--- config.mk ---
export PLATFORM = ihp-sg13g2
export DESIGN_NAME = branch_predict_ctrl
export DESIGN_NICKNAME = d
export VERILOG_FILES = /design/src/rtl/branch_predict_ctrl.sv
export SDC_FILE = /design/constraint.sdc
export NUM_CORES = 1
export LEC_CHECK = 0
export ABC_AREA = 1
export BUFFER_PORTS_ARGS = -buffer_cell sg13g2_buf_2
export CAP_MARGIN = 10
export CORE_MARGIN = 20
export CORE_UTILIZATION = 60
export DETAILED_ROUTE_END_ITERATION = 8
export HOLD_SLACK_MARGIN = 0.1
export PLACE_DENSITY = 0.9
export SYNTH_ARGS = -nofsm -noshare
export SYNTH_HDL_FRONTEND = slang
export SYNTH_SLANG_ARGS = --single-unit
export TNS_END_PERCENT = 10
--- constraint.sdc ---
create_clock -name clk -period 5.5 [get_ports clk]
set_input_delay 1.1 -clock clk [delete_from_list [all_inputs] [get_ports clk]]
set_output_delay 1.1 -clock clk [all_outputs]
set_load 0.005 [all_outputs]
--- src/rtl/branch_predict_ctrl.sv ---
// branch_predict_ctrl
//   Branch prediction and redirect controller for the Branch/PC_Branch datapath.
//   A table of 2-bit saturating counters, indexed by pc[IDX_W+1:2], predicts
//   conditional branches in ID. Jumps and predicted-taken branches in ID request
//   a redirect. A branch that resolves in EX against its prediction flushes the
//   younger stages. Every redirect PC is handed to fetch over redir_valid/redir_ready.
//
//   Ports
//     clk, rst_n                    clock (rising edge), async active-low reset
//     stall                         freezes ID-side redirect requests and table updates
//     id_valid/id_is_br/id_is_jmp   ID instruction qualifiers
//     id_pc/id_br_target/id_j_addr  ID PC and its candidate targets
//     pred_taken                    combinational prediction for the ID instruction
//     ex_valid/ex_is_br/ex_pc       EX branch resolution inputs
//     ex_pred_taken/ex_taken        carried prediction and actual outcome
//     ex_br_target                  taken target of the EX branch
//     flush_id/flush_ex             one-cycle squash pulses for IF/ID and ID/EX
//     redir_valid/redir_pc          redirect request to fetch
//     redir_ready                   fetch accepts the redirect
//
//   Optional feature (macro BRANCH_STATS_EN):
//     stat_branches, stat_mispred   32-bit counts of resolved branches and
//                                   mispredictions; not counted while stalled.
//
//   state | meaning
//   IDLE  | no redirect pending
//   REQ   | redir_valid high, waiting for redir_ready
module branch_predict_ctrl #(
   parameter int         IDX_W    = 6,
   parameter logic [1:0] CNT_INIT = 2'b01
) (
   input  logic        clk,
   input  logic        rst_n,
   input  logic        stall,
   input  logic        id_valid,
   input  logic        id_is_br,
   input  logic        id_is_jmp,
   input  logic [31:0] id_pc,
   input  logic [31:0] id_br_target,
   input  logic [31:0] id_j_addr,
   output logic        pred_taken,
   input  logic        ex_valid,
   input  logic        ex_is_br,
   input  logic [31:0] ex_pc,
   input  logic        ex_pred_taken,
   input  logic        ex_taken,
   input  logic [31:0] ex_br_target,
   output logic        flush_id,
   output logic        flush_ex,
   output logic        redir_valid,
   output logic [31:0] redir_pc,
   input  logic        redir_ready
`ifdef BRANCH_STATS_EN
   ,
   output logic [31:0] stat_branches,
   output logic [31:0] stat_mispred
`endif
);

   localparam int N = 1 << IDX_W;

   typedef enum logic {IDLE = 1'b0, REQ = 1'b1} state_t;

   state_t            state, state_nxt;
   logic [1:0]        bht [N];
   logic [IDX_W-1:0]  id_idx, ex_idx;
   logic              misp, idrd, upd, load;
   logic [31:0]       tgt;
   logic              unused_bits;

   assign id_idx = id_pc[IDX_W+1:2];
   assign ex_idx = ex_pc[IDX_W+1:2];
   assign unused_bits = ^{id_pc[31:IDX_W+2], id_pc[1:0]};

   // Table read is the registered value: a same-cycle update is not bypassed.
   assign pred_taken = bht[id_idx][1] & id_is_br & id_valid;

   assign misp = ex_valid & ex_is_br & (ex_taken != ex_pred_taken);
   assign idrd = ~stall & id_valid & (id_is_jmp | pred_taken);
   assign upd  = ex_valid & ex_is_br & ~stall;

   // MISP is always accepted; an ID redirect only when nothing is pending,
   // because while a redirect waits the ID slot is stale.
   assign load = misp | (idrd & (state == IDLE));

   always_comb begin
      tgt = id_is_jmp ? id_j_addr : id_br_target;
      if (misp)
         tgt = ex_taken ? ex_br_target : ex_pc + 32'd4;
   end

   always_ff @(posedge clk or negedge rst_n) begin
      if (!rst_n)
         state <= IDLE;
      else
         state <= state_nxt;
   end

   always_comb begin
      state_nxt = state;
      case (state)
         IDLE: if (load) state_nxt = REQ;
         REQ:  if (!misp && redir_ready) state_nxt = IDLE;
         default: state_nxt = IDLE;
      endcase
   end

   always_comb begin
      redir_valid = (state == REQ);
   end

   always_ff @(posedge clk or negedge rst_n) begin
      if (!rst_n) begin
         redir_pc <= 32'd0;
         flush_id <= 1'b0;
         flush_ex <= 1'b0;
      end else begin
         flush_id <= load;
         flush_ex <= misp;
         if (load)
            redir_pc <= tgt;
      end
   end

   always_ff @(posedge clk or negedge rst_n) begin
      if (!rst_n) begin
         for (int i = 0; i < N; i++)
            bht[i] <= CNT_INIT;
      end else if (upd) begin
         if (ex_taken && bht[ex_idx] != 2'b11)
            bht[ex_idx] <= bht[ex_idx] + 2'd1;
         else if (!ex_taken && bht[ex_idx] != 2'b00)
            bht[ex_idx] <= bht[ex_idx] - 2'd1;
      end
   end

`ifdef BRANCH_STATS_EN
   always_ff @(posedge clk or negedge rst_n) begin
      if (!rst_n) begin
         stat_branches <= 32'd0;
         stat_mispred  <= 32'd0;
      end else begin
         if (upd)
            stat_branches <= stat_branches + 32'd1;
         if (misp && !stall)
            stat_mispred <= stat_mispred + 32'd1;
      end
   end
`endif

endmodule

--- ihp-sg13g2_excerpts/config.mk ---
# Some lines of ihp-sg13g2/config.mk
# A value set with ?= is a default, which the design's own settings replace.
export DONT_USE_CELLS += \
sg13g2_lgcp_1 \
sg13g2_sighold \
sg13g2_slgcp_1 \
sg13g2_dfrbp_2
export CORE_MARGIN ?= 17.5
export PLACE_DENSITY ?= 0.65
export MIN_ROUTING_LAYER    ?= Metal2
export MAX_ROUTING_LAYER    ?= Metal5
--- ihp-sg13g2_excerpts/tech.lef ---
# Some lines of ihp-sg13g2/lef/sg13g2_tech.lef
LAYER Metal1
  TYPE ROUTING ;
  DIRECTION HORIZONTAL ;
  PITCH 0.42 ;
  WIDTH 0.16 ;
END Metal1
LAYER Metal2
  TYPE ROUTING ;
  DIRECTION VERTICAL ;
  PITCH 0.48 ;
  WIDTH 0.20 ;
END Metal2
LAYER Metal3
  TYPE ROUTING ;
  DIRECTION HORIZONTAL ;
  PITCH 0.42 ;
  WIDTH 0.20 ;
END Metal3
LAYER Metal4
  TYPE ROUTING ;
  DIRECTION VERTICAL ;
  PITCH 0.48 ;
  WIDTH 0.20 ;
END Metal4
LAYER Metal5
  TYPE ROUTING ;
  DIRECTION HORIZONTAL ;
  PITCH 0.42 ;
  WIDTH 0.20 ;
END Metal5
# Some lines of ihp-sg13g2/lef/sg13g2_stdcell.lef
SITE CoreSite
  CLASS CORE ;
  SIZE 0.48 BY 3.78 ;
END CoreSite
--- ihp-sg13g2_excerpts/setRC.tcl ---
# Some lines of ihp-sg13g2/setRC.tcl
# Resistance in kohm and capacitance in pF, per um of wire. Final timing uses extracted values instead.
set_layer_rc -layer Metal2 -resistance 2.53519E-03 -capacitance 1.69121E-04
set_layer_rc -layer Metal3 -resistance 1.54329E-03 -capacitance 1.82832E-04
set_layer_rc -layer Metal4 -resistance 6.31424E-04 -capacitance 1.66454E-04
set_layer_rc -layer Metal5 -resistance 6.84051E-04 -capacitance 8.57431E-05
set_wire_rc -signal -resistance 2.07259E-03 -capacitance 1.73072E-04
set_wire_rc -clock -resistance 2.48603E-03 -capacitance 1.44812E-04
--- ihp-sg13g2_excerpts/cells.lib ---
/* An excerpt, not the whole library; the values are those that the flow read. Cells: for some kinds
   of gate, the type with the most total area after synthesis of the first run. It also covers part
   of the worst setup path after synthesis of the first run. Delay tables are given for some arcs of
   that path, cut to the rows and columns near its slews and loads. Other cells, attributes and
   tables are omitted. */
/* ihp-sg13g2/lib/sg13g2_stdcell_typ_1p20V_25C.lib */
library (sg13g2_stdcell_typ_1p20V_25C) {
  delay_model : table_lookup;
  capacitive_load_unit (1,pf);
  leakage_power_unit : "1pW";
  time_unit : "1ns";
  voltage_unit : "1V";
  nom_temperature : 25;
  nom_voltage : 1.2;
  operating_conditions (sg13g2_stdcell_typ_1p20V_25C) {
    process : 1;
    temperature : 25;
    voltage : 1.2;
  }
  lu_table_template (TIMING_DELAY_7x7ds1) {
    variable_1 : input_net_transition;
    variable_2 : total_output_net_capacitance;
  }
  cell (sg13g2_buf_2) {
    area : 9.072;
    pin (X) {
      direction : "output";
      function : "A";
      timing () {
        related_pin : "A";
        timing_sense : positive_unate;
        timing_type : combinational;
        cell_fall (TIMING_DELAY_7x7ds1) {
          index_1 ("0.0186, 0.0966");
          index_2 ("0.001, 0.0468");
          values ( \
            "0.0610477, 0.122568", \
            "0.0973287, 0.160149" \
          );
        }
      }
    }
    pin (A) {
      direction : "input";
      capacitance : 0.00261926;
    }
  }
  cell (sg13g2_dfrbpq_1) {
    area : 48.9888;
    cell_leakage_power : 510.516;
    pin (Q) {
      direction : "output";
      function : "IQ";
    }
    pin (CLK) {
      direction : "input";
      capacitance : 0.00276968;
    }
    pin (D) {
      direction : "input";
      capacitance : 0.00141962;
    }
    pin (RESET_B) {
      direction : "input";
      capacitance : 0.00508666;
    }
    ff (IQ,IQN) {
      clear : "RESET_B'";
      clocked_on : "CLK";
      next_state : "D";
    }
  }
  cell (sg13g2_inv_1) {
    area : 5.4432;
    pin (Y) {
      direction : "output";
      function : "!(A)";
      timing () {
        related_pin : "A";
        timing_sense : negative_unate;
        timing_type : combinational;
        cell_rise (TIMING_DELAY_7x7ds1) {
          index_1 ("0.0186, 0.0966");
          index_2 ("0.001, 0.0234");
          values ( \
            "0.0205647, 0.0848969", \
            "0.0398334, 0.127379" \
          );
        }
      }
    }
    pin (A) {
      direction : "input";
      capacitance : 0.00286745;
    }
  }
  cell (sg13g2_nand2_1) {
    area : 7.2576;
    cell_leakage_power : 81.2456;
    pin (Y) {
      direction : "output";
      function : "!(A*B)";
    }
    pin (A) {
      direction : "input";
      capacitance : 0.00288593;
    }
    pin (B) {
      direction : "input";
      capacitance : 0.00297812;
    }
  }
  cell (sg13g2_nand3_1) {
    area : 9.072;
    pin (Y) {
      direction : "output";
      function : "!(A*B*C)";
      timing () {
        related_pin : "A";
        timing_sense : negative_unate;
        timing_type : combinational;
        cell_rise (TIMING_DELAY_7x7ds1) {
          index_1 ("0.0186, 0.0966");
          index_2 ("0.001, 0.0234, 0.039");
          values ( \
            "0.0256186, 0.0893872, 0.132626", \
            "0.0492942, 0.132368, 0.176997" \
          );
        }
      }
      timing () {
        related_pin : "B";
        timing_sense : negative_unate;
        timing_type : combinational;
        cell_fall (TIMING_DELAY_7x7ds1) {
          index_1 ("0.0186, 0.0966, 0.174");
          index_2 ("0.001, 0.0234, 0.039");
          values ( \
            "0.0533148, 0.188643, 0.281644", \
            "0.0793009, 0.223065, 0.316535", \
            "0.0964369, 0.254611, 0.349713" \
          );
        }
      }
    }
    pin (A) {
      direction : "input";
      capacitance : 0.00287977;
    }
    pin (B) {
      direction : "input";
      capacitance : 0.00300949;
    }
    pin (C) {
      direction : "input";
      capacitance : 0.00297917;
    }
  }
  cell (sg13g2_nor2_1) {
    area : 7.2576;
    cell_leakage_power : 82.9235;
    pin (Y) {
      direction : "output";
      function : "!(A+B)";
    }
    pin (A) {
      direction : "input";
      capacitance : 0.00304068;
    }
    pin (B) {
      direction : "input";
      capacitance : 0.00291906;
    }
  }
  cell (sg13g2_o21ai_1) {
    area : 9.072;
    pin (Y) {
      direction : "output";
      function : "!((A1+A2)*B1)";
      timing () {
        related_pin : "A1";
        timing_sense : negative_unate;
        timing_type : combinational;
        cell_rise (TIMING_DELAY_7x7ds1) {
          index_1 ("0.0186, 0.0966");
          index_2 ("0.001, 0.0234");
          values ( \
            "0.0668415, 0.223627", \
            "0.0953483, 0.256032" \
          );
        }
      }
    }
    pin (A1) {
      direction : "input";
      capacitance : 0.00337155;
    }
    pin (A2) {
      direction : "input";
      capacitance : 0.0033406;
    }
    pin (B1) {
      direction : "input";
      capacitance : 0.00320963;
    }
  }
}
* Yosys cells after proc, flatten, opt, wreduce, memory -nomap -nowiden
Index checks and enable logic that the tools add are counted.
** Operators by class
- Magnitude comparators :: 3
- Reductions and logical operators :: 9
- $add $sub $neg :: 3
- Bitwise logic cells :: 14
- Mux-type cells :: 18
- Equality and inequality tests :: 2
** Operators by type and width (count)
- 128-bit bitwise mux :: 2
- 128-bit two-way mux :: 2
- 32-bit two-way mux :: 3
- 32-bit by 3-bit adder with 32-bit output, second input constant :: 1
- 2-bit binary-select mux with 6-bit select :: 2
- 7-bit greater-or-equal comparator, second input constant :: 2
- 6-bit NOT with 7-bit output :: 2
- 2-bit demux with 6-bit select :: 1
- 2-bit two-way mux :: 5
- 1-bit bitwise AND :: 8
- 7-bit by 1-bit less-than comparator with 1-bit output, second input constant :: 1
- 1-bit logical AND :: 4
- 2-bit nonzero test :: 2
- 2-bit by 1-bit adder with 2-bit output, second input constant :: 1
- 1-bit zero test :: 2
- 1-bit two-way mux :: 2
- 2-bit inequality test, second input constant :: 1
- 1-bit NOT :: 2
- 1-bit bitwise OR :: 2
- 1-bit one-hot mux with 2 select lines :: 1
- 2-bit AND reduction :: 1
- 2-bit by 1-bit subtractor with 2-bit output, second input constant :: 1
- 1-bit inequality test :: 1
** Storage, ports and cells
- Input port bits :: 171
- Register bits :: 163

* Longest topological paths before layout
Gate-level depths: netlist of the first run.
- Depth in word-level cells :: 12
- Depth in mapped cells :: 22

* Worst setup path after synthesis of the first run
Ideal clock, no wire load.
- Kind :: input -> output
- From :: input port id_pc[4]
- To :: output port pred_taken
- Setup slack :: 2512 ps
- Path buffers :: 3
- Cell stages on the path :: 12
- Arrival time :: 1888 ps
- Cell sequence :: buf_1 > buf_2 > buf_2 > o21ai_1 > nand2_1 > nand3_1 > nand3_1 > nand3_1 > nand3_1 > nand2_1 > nand2_1 > inv_1
** Between the ends
- Word-level cells in the longest chain between the ends :: 6
** RTL lines
- from (decl) :: RTL line 38 : input logic [31:0] id_pc,
- 6-bit NOT with 7-bit output (implied by the code) :: RTL line 76 : assign pred_taken = bht[id_idx][1] & id_is_br & id_valid;
- 2-bit binary-select mux with 6-bit select :: RTL line 76
- 2-bit two-way mux (implied by the code) (2 in series) :: RTL line 76
- 1-bit bitwise AND (2 in series) :: RTL line 76
- to (decl) :: RTL line 41 : output logic pred_taken,
Every way passes these cells. The select of a mux whose other input is x is not followed.

* Worst setup path after layout of the first run
- From :: input port ex_pc[3]
- To :: register bht[76] (netlist bit)
** Between the ends
- Word-level cells in the longest chain between the ends :: 8
- Elaborated cells between the ends (all ways) :: 21
- Those cells by class :: add/sub: 2; order compare: 2; eq/ne: 1; mux: 9; bitwise: 1; reduce/logical: 6
** RTL lines
- from (decl) :: RTL line 44 : input logic [31:0] ex_pc,
- 6-bit NOT with 7-bit output (implied by the code) (*)
- 2-bit binary-select mux with 6-bit select (tied with other cells)
- 2-bit two-way mux (implied by the code) / 1-bit logical AND (equally long branches)
- 2-bit two-way mux (on tied branches)
- 2-bit by 1-bit subtractor with 2-bit output (tied with other cells) :: RTL line 133 : bht[ex_idx] <= bht[ex_idx] - 2'd1;
- 128-bit bitwise mux (tied with other cells) :: RTL line 133
- 128-bit two-way mux / 2-bit nonzero test (equally long branches)
- 128-bit two-way mux / 2-bit AND reduction (equally long branches)
- to (signal, indexed assignment) :: RTL line 131 : bht[ex_idx] <= bht[ex_idx] + 2'd1;
- to (signal, indexed assignment) :: RTL line 133
- to (decl) :: RTL line 65 : logic [1:0] bht [N];
Every way passes the cells marked *; elsewhere a longest branch is shown, timed or not. The select of a mux whose other input is x is not followed.
A chain may end at the register's enable or synchronous reset.

* Cells and area after synthesis of the first run, for the excerpt's cell types
** Cells by type
- dfrbpq_1 :: count 163, total area 7985.2 um2
- nand2_1 :: count 528, total area 3832.0 um2
- nand3_1 :: count 243, total area 2204.5 um2
- nor2_1 :: count 159, total area 1154.0 um2
- o21ai_1 :: count 79, total area 716.7 um2
- inv_1 :: count 93, total area 506.2 um2
- buf_2 :: count 40, total area 362.9 um2
- other types (21) :: count 392, total area 4005.7 um2
- total :: count 1697, total area 20767.1 um2

* Worst setup path after synthesis of the first run, arc by arc
Ideal clock, no wire load.
** Launch
- Kind :: input -> output
- Input arrival :: 1.1000 ns
** Arcs
- buf_1 :: pins A to X, edge in and out fall to fall, slew at the input 0.0000 ns, fanout 3, load capacitance 0.0076 pF, cell delay 0.0611 ns
- buf_2 :: pins A to X, edge in and out fall to fall, slew at the input 0.0331 ns, fanout 10, load capacitance 0.0280 pF, cell delay 0.1042 ns
- buf_2 :: pins A to X, edge in and out fall to fall, slew at the input 0.0551 ns, fanout 10, load capacitance 0.0301 pF, cell delay 0.1175 ns
- o21ai_1 :: pins A1 to Y, edge in and out fall to rise, slew at the input 0.0585 ns, fanout 1, load capacitance 0.0029 pF, cell delay 0.0951 ns
- nand2_1 :: pins A to Y, edge in and out rise to fall, slew at the input 0.0688 ns, fanout 1, load capacitance 0.0028 pF, cell delay 0.0536 ns
- nand3_1 :: pins A to Y, edge in and out fall to rise, slew at the input 0.0384 ns, fanout 1, load capacitance 0.0031 pF, cell delay 0.0381 ns
- nand3_1 :: pins B to Y, edge in and out rise to fall, slew at the input 0.0434 ns, fanout 1, load capacitance 0.0028 pF, cell delay 0.0729 ns
- nand3_1 :: pins A to Y, edge in and out fall to rise, slew at the input 0.0529 ns, fanout 1, load capacitance 0.0031 pF, cell delay 0.0428 ns
- nand3_1 :: pins B to Y, edge in and out rise to fall, slew at the input 0.0362 ns, fanout 1, load capacitance 0.0028 pF, cell delay 0.0705 ns
- nand2_1 :: pins A to Y, edge in and out fall to rise, slew at the input 0.0514 ns, fanout 1, load capacitance 0.0029 pF, cell delay 0.0379 ns
- nand2_1 :: pins A to Y, edge in and out rise to fall, slew at the input 0.0320 ns, fanout 2, load capacitance 0.0057 pF, cell delay 0.0543 ns
- inv_1 :: pins A to Y, edge in and out fall to rise, slew at the input 0.0465 ns, fanout 1, load capacitance 0.0050 pF, cell delay 0.0404 ns
** End of the path
- Arrival time :: 1.8884 ns
- Data required time :: 4.4000 ns
- Setup slack :: 2.5116 ns

==> metrics.csv, run 1 <==
stage;metric;value;unit
setup_path;delay-heaviest family, CP;buffers and inverters;
cts;CTS H-Tree Depth;5;
floorplan;Die ar.;51100;um2
pwr;P_leak;751;nW
floorplan;total core area;33700;um2
logic_synthesis;synthesized instance count;1697;
finish;diodes inserted;0;
finish;fin cells;1990;
logic_synthesis;sequential share of the synthesized area;38.5;%
finish;synth-to-layout area growth;15.6;%
setup_path;Worst setup SP type;input port;
sta;Final Hold Fails;0;
logic_synthesis;synthesized flop and latch total;163;
logic_synthesis;Synth Area per Inst;12.2;um2
setup_path;worst path bufs/invs;8;
sta;Hold WS;0.286;ns
finish;post-layout util;71.2;%
sta;Peak Freq;269;MHz
setup_path;Critical Path RT;5.75;ns
setup_path;CP Capture Point;bht[76];
pwr;Logic pwr share;12.8;%
setup_path;Data arrival, critical path;3.96;ns
drt;WL per Instance;27.7;um
setup_path;CP Cell Sequence;buf_2 > inv_2 > nor2_1 > nand2_2 > buf_1 > o21ai_1 > nor2b_1 > nand2_1 > nand2_1 > nand2_1 > nor2_1 > nand2_1 > buf_1 > buf_1 > buf_1 > buf_1 > buf_1 > nand4_1 > nand2_1;
cts;clk sinks;163;
pwr;Psw;0.000719;W
worst_hold_path;HP Class;reg -> reg;
outcome;failing checks;max-fanout violations;
pwr;PwrDens;145;nW/um2
pwr;sw frac;20.6;%
drt;TritonRoute pass-1 iters;5;
logic_synthesis;synth warn;1;
logic_synthesis;area share of the largest cell type after synthesis;38.5;%
floorplan;DIE WIDTH;226;um
floorplan;I/O pin cnt;207;
global_route;vias in the first global route;12200;
floorplan;tap cells;0;
logic_synthesis;top cell type by total area after synthesis;dfrbpq_1;
drt;DRT Wirelength;55100;um
cts;Clock Tree Root;buf_8;
logic_synthesis;post-synthesis cell area;20800;um2
global_route;global-route wire length before repair;83800;um
place;number of I/O port buffers;180;
sta;pins over their fanout limit;1;
cts;Worst-Skew Late Latency;0.37;ns
pwr;Max VDD drop;3.74;mV
drt;vias;13300;
sta;final setup fails;0;
global_route;largest net degree at the start of global routing;17;
finish;most common cell after layout, fill and taps aside;nand2_1;
logic_synthesis;Distinct cells, synth;28;
finish;Layout Nets;2160;
sta;Worst Tran Pin Value;0.494;ns
cts;CTS Buffer Depth;3;
finish;proportion of layout cells with a drive suffix above 1;13.4;%
setup_path;critical path class;in -> reg;
setup_path;crit-path max FO;8;
job;maxcap violations;0;
global_route;grt ovf;0;
outcome;status;finished with violations;
sta;RSZ-0062 raised after global routing;no;
pwr;Int Pwr;0.00276;W
setup_path;Levels on crit path;19;
global_route;initial antenna violation count;0;
pwr;share of total power in the clock network;36.2;%
cts;CTS tree;built;
place;RD Place Congestion;0.633;
pwr;Reg power frac;51.0;%
sta;Tmin final;3.71;ns
floorplan;row cnt;48;
logic_synthesis;syn_nets;1868;
floorplan;Initial Util;61.6;%
logic_synthesis;ranking of synthesized cells by area;dfrbpq_1, nand2_1, nand3_1, nor2_1, a21oi_1;
place;DP HPWL;43000;um
cts;post-cts sizing count;0;
cts;clk slew on worst S/H paths;0.02;ns
sta;Setup Skew;0.00617;ns
global_route;gr usage total;14.0;%
setup_path;cell mode on critical path;buf_1;
drt;Vias/cell;6.69;
sta;Slew headroom;80.3;%
setup_path;CP Capture Type;flip-flop;
finish;most frequent cells in the layout;nand2_1, nand3_1, buf_2;
cts;post-CTS setup buffers;0;
sta;Final Max Slew Viols;0;
setup_path;Critical-path top delay cell;nand2_2;
setup_path;r2r setup slk;3.06;ns
drt;initial drt markers;1328;
cts;CTS buffer count;49;
sta;final worst path period share;67.5;%
sta;Sum Neg Setup Slack;0;ns
setup_path;FF-to-FF Start;bht[70];
drt;DRC violations left;0;
cts;hold_buf cts;0;
setup_path;worst r2r path cells;16;
setup_path;worst setup path startpoint;ex_pc[3];
pwr;total power;0.00348;W
drt;Detail Route Antenna Nets;0;
place;post-placement cell count;1938;
setup_path;r2r endpoint;bht[103];
floorplan;Die Span Y;226;um
setup_path;Largest stage delay, worst path;0.31;ns
[registers in the layout, indices dropped and copies added, names as in the netlist]
| register | cells |
|---|---|
| redir_valid | 1 |
| flush_ex | 1 |
| bht | 128 |
| redir_pc | 32 |
| flush_id | 1 |
[worst register-to-register path, delay by kind of cell (launching register included)]
family,cells,stage delay [ns]
flip-flops,1,0.18
AO/OA/AOI/OAI,2,0.46
buffers and inverters,3,0.70
AND/OR/NAND/NOR,11,0.98
[area by class of cell]
cell class	instances	area, um2
Multi-Input combinational cell	1326	11100
Clock inverter	3	16.3
Sequential cell	163	7990
Timing Repair Buffer	353	2890
Fill cell	1601	9700
Inverter	96	532
Clock buffer	49	1500
[synth_stat cells]
cell type,count
inv_1,93
nand3_1,243
xnor2_1,5
o21ai_1,79
dfrbpq_1,163
nand2_1,528
nor2_2,9
a22oi_1,13
buf_16,2
inv_2,2
nor3_1,13
buf_4,9
and2_1,1
nand2b_1,63
nand3b_1,3
buf_2,40
nor2b_2,1
a21o_1,4
nor3_2,4
nor2_1,159
nand2_2,18
buf_1,52
a21oi_1,80
nand2b_2,3
buf_8,9
nor2b_1,34
inv_4,1
nand4_1,66
[metal layers]
layer / GRT usage [%] / wire, um / up-vias
Metal5: 0 / 215 / -
Metal4: 0.704 / 5540 / 35
Metal2: 35.9 / 26000 / 6084
Metal1: - / - / 6268
Metal3: 21.1 / 23400 / 918
[power by group through the flow]
stage          Clock, W  Combinational (W)  Sequential, W
3_3_place_gp          0           0.000420        0.00179
5_1_grt         0.00132           0.000485        0.00178
2_1_floorplan         0           0.000247        0.00178
3_5_place_dp          0           0.000430        0.00179
6_report        0.00126           0.000445        0.00178
4_1_cts         0.00126           0.000437        0.00178
[logic make-up (layout without fill, tap and decap cells)]
kind of cell              count (synthesis)  count (layout)  synth area share [%]
buffers and inverters                   208             501                  8.21
and+or+nand+nor                        1145            1145                  45.1
DFF                                     163             163                  38.5
xor gates and xnor gates                  5               5                 0.349
AOI/OAI and AO/OA                       176             176                  7.87
[worst min path at each step]
stage	start	end	slack [ns]	cells past startpoint
3_5_place_dp	bht[2]	bht[2]	0.28	2
3_3_place_gp	bht[48]	bht[48]	0.27	2
2_1_floorplan	bht[64]	bht[64]	0.26	2
5_1_grt	bht[16]	bht[16]	0.30	2
6_report	bht[70]	bht[70]	0.29	2
4_1_cts	bht[2]	bht[2]	0.28	2
[per-stage QoR]
step           cell area, um2  setup slack (ns)
3_5_place_dp            22500              1.58
5_1_grt                 24000              1.61
4_1_cts                 24000              1.89
6_report                24000              1.79
3_3_place_gp            22500              1.62
2_1_floorplan           20800              2.51
Power figures use the tool's default switching activity.
==> run 2: changes to the inputs <==
--- a/config.mk
+++ b/config.mk
@@ -9,10 +9,10 @@
 export BUFFER_PORTS_ARGS = -buffer_cell sg13g2_buf_2
 export CAP_MARGIN = 10
 export CORE_MARGIN = 20
-export CORE_UTILIZATION = 60
+export CORE_UTILIZATION = 58
 export DETAILED_ROUTE_END_ITERATION = 8
 export HOLD_SLACK_MARGIN = 0.1
-export PLACE_DENSITY = 0.9
+export PLACE_DENSITY = 0.87
 export SYNTH_ARGS = -nofsm -noshare
 export SYNTH_HDL_FRONTEND = slang
 export SYNTH_SLANG_ARGS = --single-unit
==> constraint.sdc (replaced) <==
create_clock -name clk -period 3.8 [get_ports clk]
set_input_delay 0.76 -clock clk [delete_from_list [all_inputs] [get_ports clk]]
set_output_delay 0.76 -clock clk [all_outputs]
set_load 0.005 [all_outputs]
==> metrics.csv, run 2 (synthesized netlist as in run 1, its figures left out) <==
stage;metric;value;unit;change
sta;Final Max Slew Viols;0;;unchanged
sta;Setup Skew;0.0285;ns;+0.0223 ns
finish;most common cell after layout, fill and taps aside;nand2_1;;
sta;RSZ-0062 raised after global routing;no;;
drt;Detail Route Antenna Nets;0;;unchanged
global_route;vias in the first global route;12100;;-0.88%
finish;synth-to-layout area growth;16.2;%;
floorplan;row cnt;49;;+2.1%
floorplan;Initial Util;59.4;%;-2.2 points
global_route;grt ovf;0;;unchanged
finish;max reg flops;128;;unchanged
sta;Worst Tran Pin Value;0.435;ns;-0.0584 ns
global_route;initial antenna violation count;0;;unchanged
place;number of I/O port buffers;180;;unchanged
setup_path;Critical Path RT;4.06;ns;-1.69 ns
drt;TritonRoute pass-1 iters;5;;unchanged
finish;fill cell count;1753;;+9.5%
cts;CTS Buffer Depth;3;;unchanged
sta;Tmin final;3.03;ns;
setup_path;r2r setup slk;1.76;ns;-1.30 ns
cts;Clock Tree Root;buf_8;;
outcome;failing checks;max-fanout violations;;
finish;Layout Nets;2175;;+0.69%
cts;post-CTS setup buffers;0;;unchanged
finish;largest registers;bht (128), redir_pc (32);;
floorplan;I/O pin cnt;207;;unchanged
pwr;PwrDens;209;nW/um2;+44%
cts;CTS H-Tree Depth;5;;unchanged
global_route;global-route wire length before repair;83300;um;-0.62%
floorplan;Die Span Y;229;um;+1.4%
setup_path;Data arrival, critical path;3.30;ns;-0.66 ns
sta;final setup fails;0;;unchanged
global_route;largest net degree at the start of global routing;17;;unchanged
cts;CTS tree;built;;
setup_path;crit-path max FO;8;;unchanged
pwr;Max VDD drop;9.54;mV;+160%
cts;CTS buffer count;49;;unchanged
setup_path;cell mode on critical path;nand2_1;;
floorplan;tap cells;0;;unchanged
sta;Slew headroom;82.6;%;+2.3 points
global_route;gr usage total;13.7;%;-0.32 points
sta;Peak Freq;330;MHz;
cts;Worst-Skew Late Latency;0.39;ns;+0.02 ns
finish;proportion of layout cells with a drive suffix above 1;13.6;%;+0.15 points
finish;largest reg by FF count;bht;;
pwr;P_leak;808;nW;+7.6%
sta;Final Hold Fails;0;;unchanged
sta;Sum Neg Setup Slack;0;ns;unchanged
finish;diodes inserted;0;;unchanged
drt;vias;13000;;-2.0%
sta;final worst path period share;79.8;%;
setup_path;Critical-path top delay cell;a21oi_1;;
setup_path;Largest stage delay, worst path;0.26;ns;-0.05 ns
finish;post-layout util;69.1;%;-2.2 points
floorplan;Die ar.;52500;um2;+2.8%
setup_path;critical path class;in -> reg;;
place;DP HPWL;43900;um;+2.1%
cts;clk slew on worst S/H paths;0.03;ns;about the same
place;RD Place Congestion;0.547;;-14%
drt;DRT Wirelength;55100;um;about the same
setup_path;CP Cell Sequence;buf_2 > buf_1 > nand2_2 > nor2_2 > buf_1 > buf_1 > nand2_1 > nand2_1 > nor2b_1 > a21oi_1 > nor2_1 > nand2_1 > nor2_1 > nand2_1 > nand2_1 > a21oi_1 > buf_1 > buf_1 > nand3_1 > nand2_1;;
sta;pins over their fanout limit;1;;unchanged
floorplan;total core area;34900;um2;+3.7%
drt;DRC violations left;0;;unchanged
floorplan;DIE WIDTH;229;um;+1.4%
finish;most frequent cells in the layout;nand2_1, nand3_1, buf_2;;
setup_path;Worst setup SP type;input port;;
drt;WL per Instance;27.5;um;-0.82%
cts;hold_buf cts;0;;unchanged
outcome;status;finished with violations;;
cts;clk sinks;163;;unchanged
cts;post-cts sizing count;0;;unchanged
drt;Vias/cell;6.50;;-2.7%
worst_hold_path;HP Class;reg -> reg;;
job;maxcap violations;0;;unchanged
setup_path;CP Capture Type;flip-flop;;
drt;initial drt markers;1141;;-14%
-- run 2: cell count changes in the layout (fill, tap and decap cells not counted), sizes merged --
cell  previous run  this run
buf            402       417
-- run 2: per-layer routing --
| layer | share of wire [%] | up-vias | wire length (um) | track usage, % |
|---|---|---|---|---|
| Metal1 | - | 6289 | - | - |
| Metal2 | 48 | 5909 | 26300 | 35.0 |
| Metal3 | 42 | 816 | 23000 | 20.3 |
| Metal4 | 10 | 25 | 5480 | 0.916 |
| Metal5 | 0.47 | - | 259 | 0.147 |
-- run 2: where the power goes --
group | internal, W | switching, W
combinational | 0.000240 | 0.000405
clock | 0.00125 | 0.000580
sequential | 0.00251 | 0.0000563
total | 0.00401 | 0.00104
-- run 2: through the flow --
stage               area (um2)  power [W]  setup WS, ns  instances  hold slack [ns]
floorplan                20800    0.00293          1.49       1697            0.264
global placement         22600    0.00320         0.500       1953            0.275
detailed placement       22600    0.00322         0.441       1953            0.279
CTS                      24100    0.00504         0.801       2005            0.287
global route             24100    0.00521         0.552       2005            0.296
finish                   24100    0.00505         0.766       2005            0.284
-- run 2: path summary, 6_finish.rpt --
path                          start      endpoint  depth (start not counted)
hold reg to reg             bht[74]       bht[74]                          2
setup / recovery           ex_pc[2]       bht[23]                         20
min in group asynchronous     rst_n        bht[4]                          2
max in group asynchronous     rst_n  redir_pc[16]                          5
hold / removal              bht[74]       bht[74]                          2
setup reg to reg            bht[37]       bht[23]                         16
-- run 2: cell type report --
cell class | instances | area, um2 | share of cell area [%]
repair buffers | 368 | 3010 | 12.5
clock buffers | 49 | 1500 | 6.23
inverters | 96 | 532 | 2.20
multi-input cells | 1326 | 11100 | 45.9
flip-flops and latches | 163 | 7990 | 33.1
clock inverters | 3 | 16.3 | 0.0677
-- run 2: worst max-delay path, delay by kind of cell --
kind | cells | cell delay, ns
compound gates | 2 | 0.40
buf+inv | 6 | 1.07
simple gates | 12 | 1.05
==> run 3: changes to the inputs <==
==> constraint.sdc (replaced) <==
create_clock -name clk -period 3.1 [get_ports clk]
set_input_delay 0.62 -clock clk [delete_from_list [all_inputs] [get_ports clk]]
set_output_delay 0.62 -clock clk [all_outputs]
set_load 0.005 [all_outputs]
==> metrics.csv, run 3 (synthesized netlist as in run 1, its figures left out) <==
stage;metric;value;unit;change
setup_path;Worst setup SP type;input port;;
global_route;gr usage total;13.8;%;+0.085 points
sta;final setup fails;0;;unchanged
sta;pins over their fanout limit;1;;unchanged
drt;DRT Wirelength;55900;um;+1.6%
cts;Clock Tree Root;buf_8;;
setup_path;CP Capture Type;flip-flop;;
sta;final worst path period share;85.7;%;
place;DP HPWL;44000;um;+0.31%
sta;Tmin final;2.66;ns;
global_route;grt ovf;0;;unchanged
outcome;status;finished with violations;;
sta;RSZ-0062 raised after global routing;no;;
cts;clk slew on worst S/H paths;0.02;ns;about the same
job;maxcap violations;0;;unchanged
global_route;vias in the first global route;12200;;+0.35%
floorplan;I/O pin cnt;207;;unchanged
sta;Slew headroom;81.6;%;-1.1 points
floorplan;DIE WIDTH;229;um;unchanged
cts;clk sinks;163;;unchanged
cts;post-cts sizing count;0;;unchanged
sta;Final Max Slew Viols;0;;unchanged
cts;CTS H-Tree Depth;5;;unchanged
finish;largest registers;bht (128), redir_pc (32);;
drt;Metal3 wire len;23100;um;+0.52%
cts;CTS buffer count;49;;unchanged
drt;Vias/cell;6.60;;+1.5%
finish;proportion of layout cells with a drive suffix above 1;14.2;%;+0.63 points
place;RD Place Congestion;0.537;;-1.9%
floorplan;total core area;34900;um2;unchanged
setup_path;Critical Path RT;3.35;ns;-0.71 ns
place;number of I/O port buffers;180;;unchanged
cts;Worst-Skew Late Latency;0.38;ns;about the same
drt;wire length on Metal4;6310;um;+15%
pwr;Max VDD drop;15.5;mV;+63%
finish;largest reg by FF count;bht;;
finish;Register Area;7990;um2;unchanged
floorplan;row cnt;49;;unchanged
drt;TritonRoute pass-1 iters;5;;unchanged
global_route;largest net degree at the start of global routing;17;;unchanged
finish;most common cell after layout, fill and taps aside;nand2_1;;
drt;WL per Instance;27.8;um;+1.1%
cts;hold_buf cts;0;;unchanged
sta;Final Hold Fails;0;;unchanged
pwr;PwrDens;256;nW/um2;+22%
floorplan;Initial Util;59.4;%;unchanged
pwr;P_leak;801;nW;-0.90%
cts;CTS Buffer Depth;3;;unchanged
place;Setup WS pre-CTS;0.185;ns;-0.256 ns
setup_path;Data arrival, critical path;2.91;ns;-0.39 ns
sta;Worst Tran Pin Value;0.462;ns;+0.0267 ns
floorplan;tap cells;0;;unchanged
cts;CTS tree;built;;
finish;Layout Nets;2184;;+0.41%
sta;Sum Neg Setup Slack;0;ns;unchanged
finish;most frequent cells in the layout;nand2_1, nand3_1, buf_2;;
setup_path;critical path class;in -> reg;;
drt;initial drt markers;1271;;+11%
finish;diodes inserted;0;;unchanged
drt;DR top layer;Metal5;;
floorplan;Die ar.;52500;um2;unchanged
cts;post-CTS setup buffers;0;;unchanged
sta;Peak Freq;376;MHz;
finish;fill cell count;1753;;unchanged
finish;synth-to-layout area growth;16.6;%;
place;post-placement cell count;1962;;+0.46%
finish;footprint of the multi-input gates;11100;um2;unchanged
sta;setup ws final;0.443;ns;-0.323 ns
floorplan;Die Span Y;229;um;unchanged
outcome;failing checks;max-fanout violations;;
drt;wl on Metal2;26200;um;-0.32%
drt;Detail Route Antenna Nets;0;;unchanged
finish;max reg flops;128;;unchanged
worst_hold_path;HP Class;reg -> reg;;
setup_path;crit-path max FO;8;;unchanged
drt;DRC violations left;0;;unchanged
sta;Setup Skew;0.00728;ns;-0.0212 ns
finish;fin cells;2014;;+0.45%
global_route;global-route wire length before repair;83700;um;+0.43%
drt;vias;13300;;+1.9%
global_route;initial antenna violation count;0;;unchanged
==> run 3: changes by cell type in the layout (fill, tap and decap cells not counted), sizes merged <==
cell  change
buf       +9
==> run 3: power breakdown <==
part           internal, W  switching (W)  total (W)
clock              0.00153       0.000704    0.00224
sequential         0.00308      0.0000705    0.00315
combinational     0.000300       0.000504   0.000804
total              0.00492        0.00128    0.00619
==> run 3: worst paths after layout <==
path                       startpoint      endpoint  slack (ns)  depth (start not counted)
setup / recovery             ex_pc[2]      bht[101]        0.44                         20
hold / removal                bht[76]       bht[76]        0.29                          2
setup reg to reg              bht[70]      bht[101]        1.10                         16
hold reg to reg               bht[76]       bht[76]        0.29                          2
max in group asynchronous       rst_n       bht[93]        1.80                          4
min in group asynchronous       rst_n  redir_pc[31]        0.53                          1
==> run 3: critical path: stages <==
cell and delay (ns):
buf_2 0.12, buf_1 0.13, inv_4 0.07, nand2_1 0.19
nor2_2 0.28, nand2b_1 0.13, nand2_1 0.06, nor2_1 0.06
a21oi_1 0.10, nor2_1 0.07, nand2_1 0.04, nor2_1 0.05
nand2_1 0.04, nand2_1 0.10, nand2_2 0.14, buf_1 0.23
buf_1 0.20, nand3_1 0.14, nand2_1 0.07, nand2_1 0.06
==> run 3: stage by stage <==
stage	hold WS (ns)	util (%)	area, um2	total power (W)
finish	0.287	69.3	24200	0.00619
CTS	0.287	69.3	24200	0.00618
detailed placement	0.277	65.0	22700	0.00396
global placement	0.274	65.0	22700	0.00393
floorplan	0.264	-	20800	0.00359
global route	0.302	69.3	24200	0.00637
==> run 3: metal layers <==
layer	track usage [%]	up-vias
Metal1	-	6324
Metal2	35.1	6024
Metal3	20.4	902
Metal4	1.21	38
Metal5	0.0601	-
==> run 3: area by class of cell <==
type | count | area share (%)
Clock buffer | 49 | 6.21
Clock inverter | 3 | 0.0674
Inverter | 96 | 2.19
Multi-Input combinational cell | 1326 | 45.7
Sequential cell | 163 | 33.0
Timing Repair Buffer | 377 | 12.8
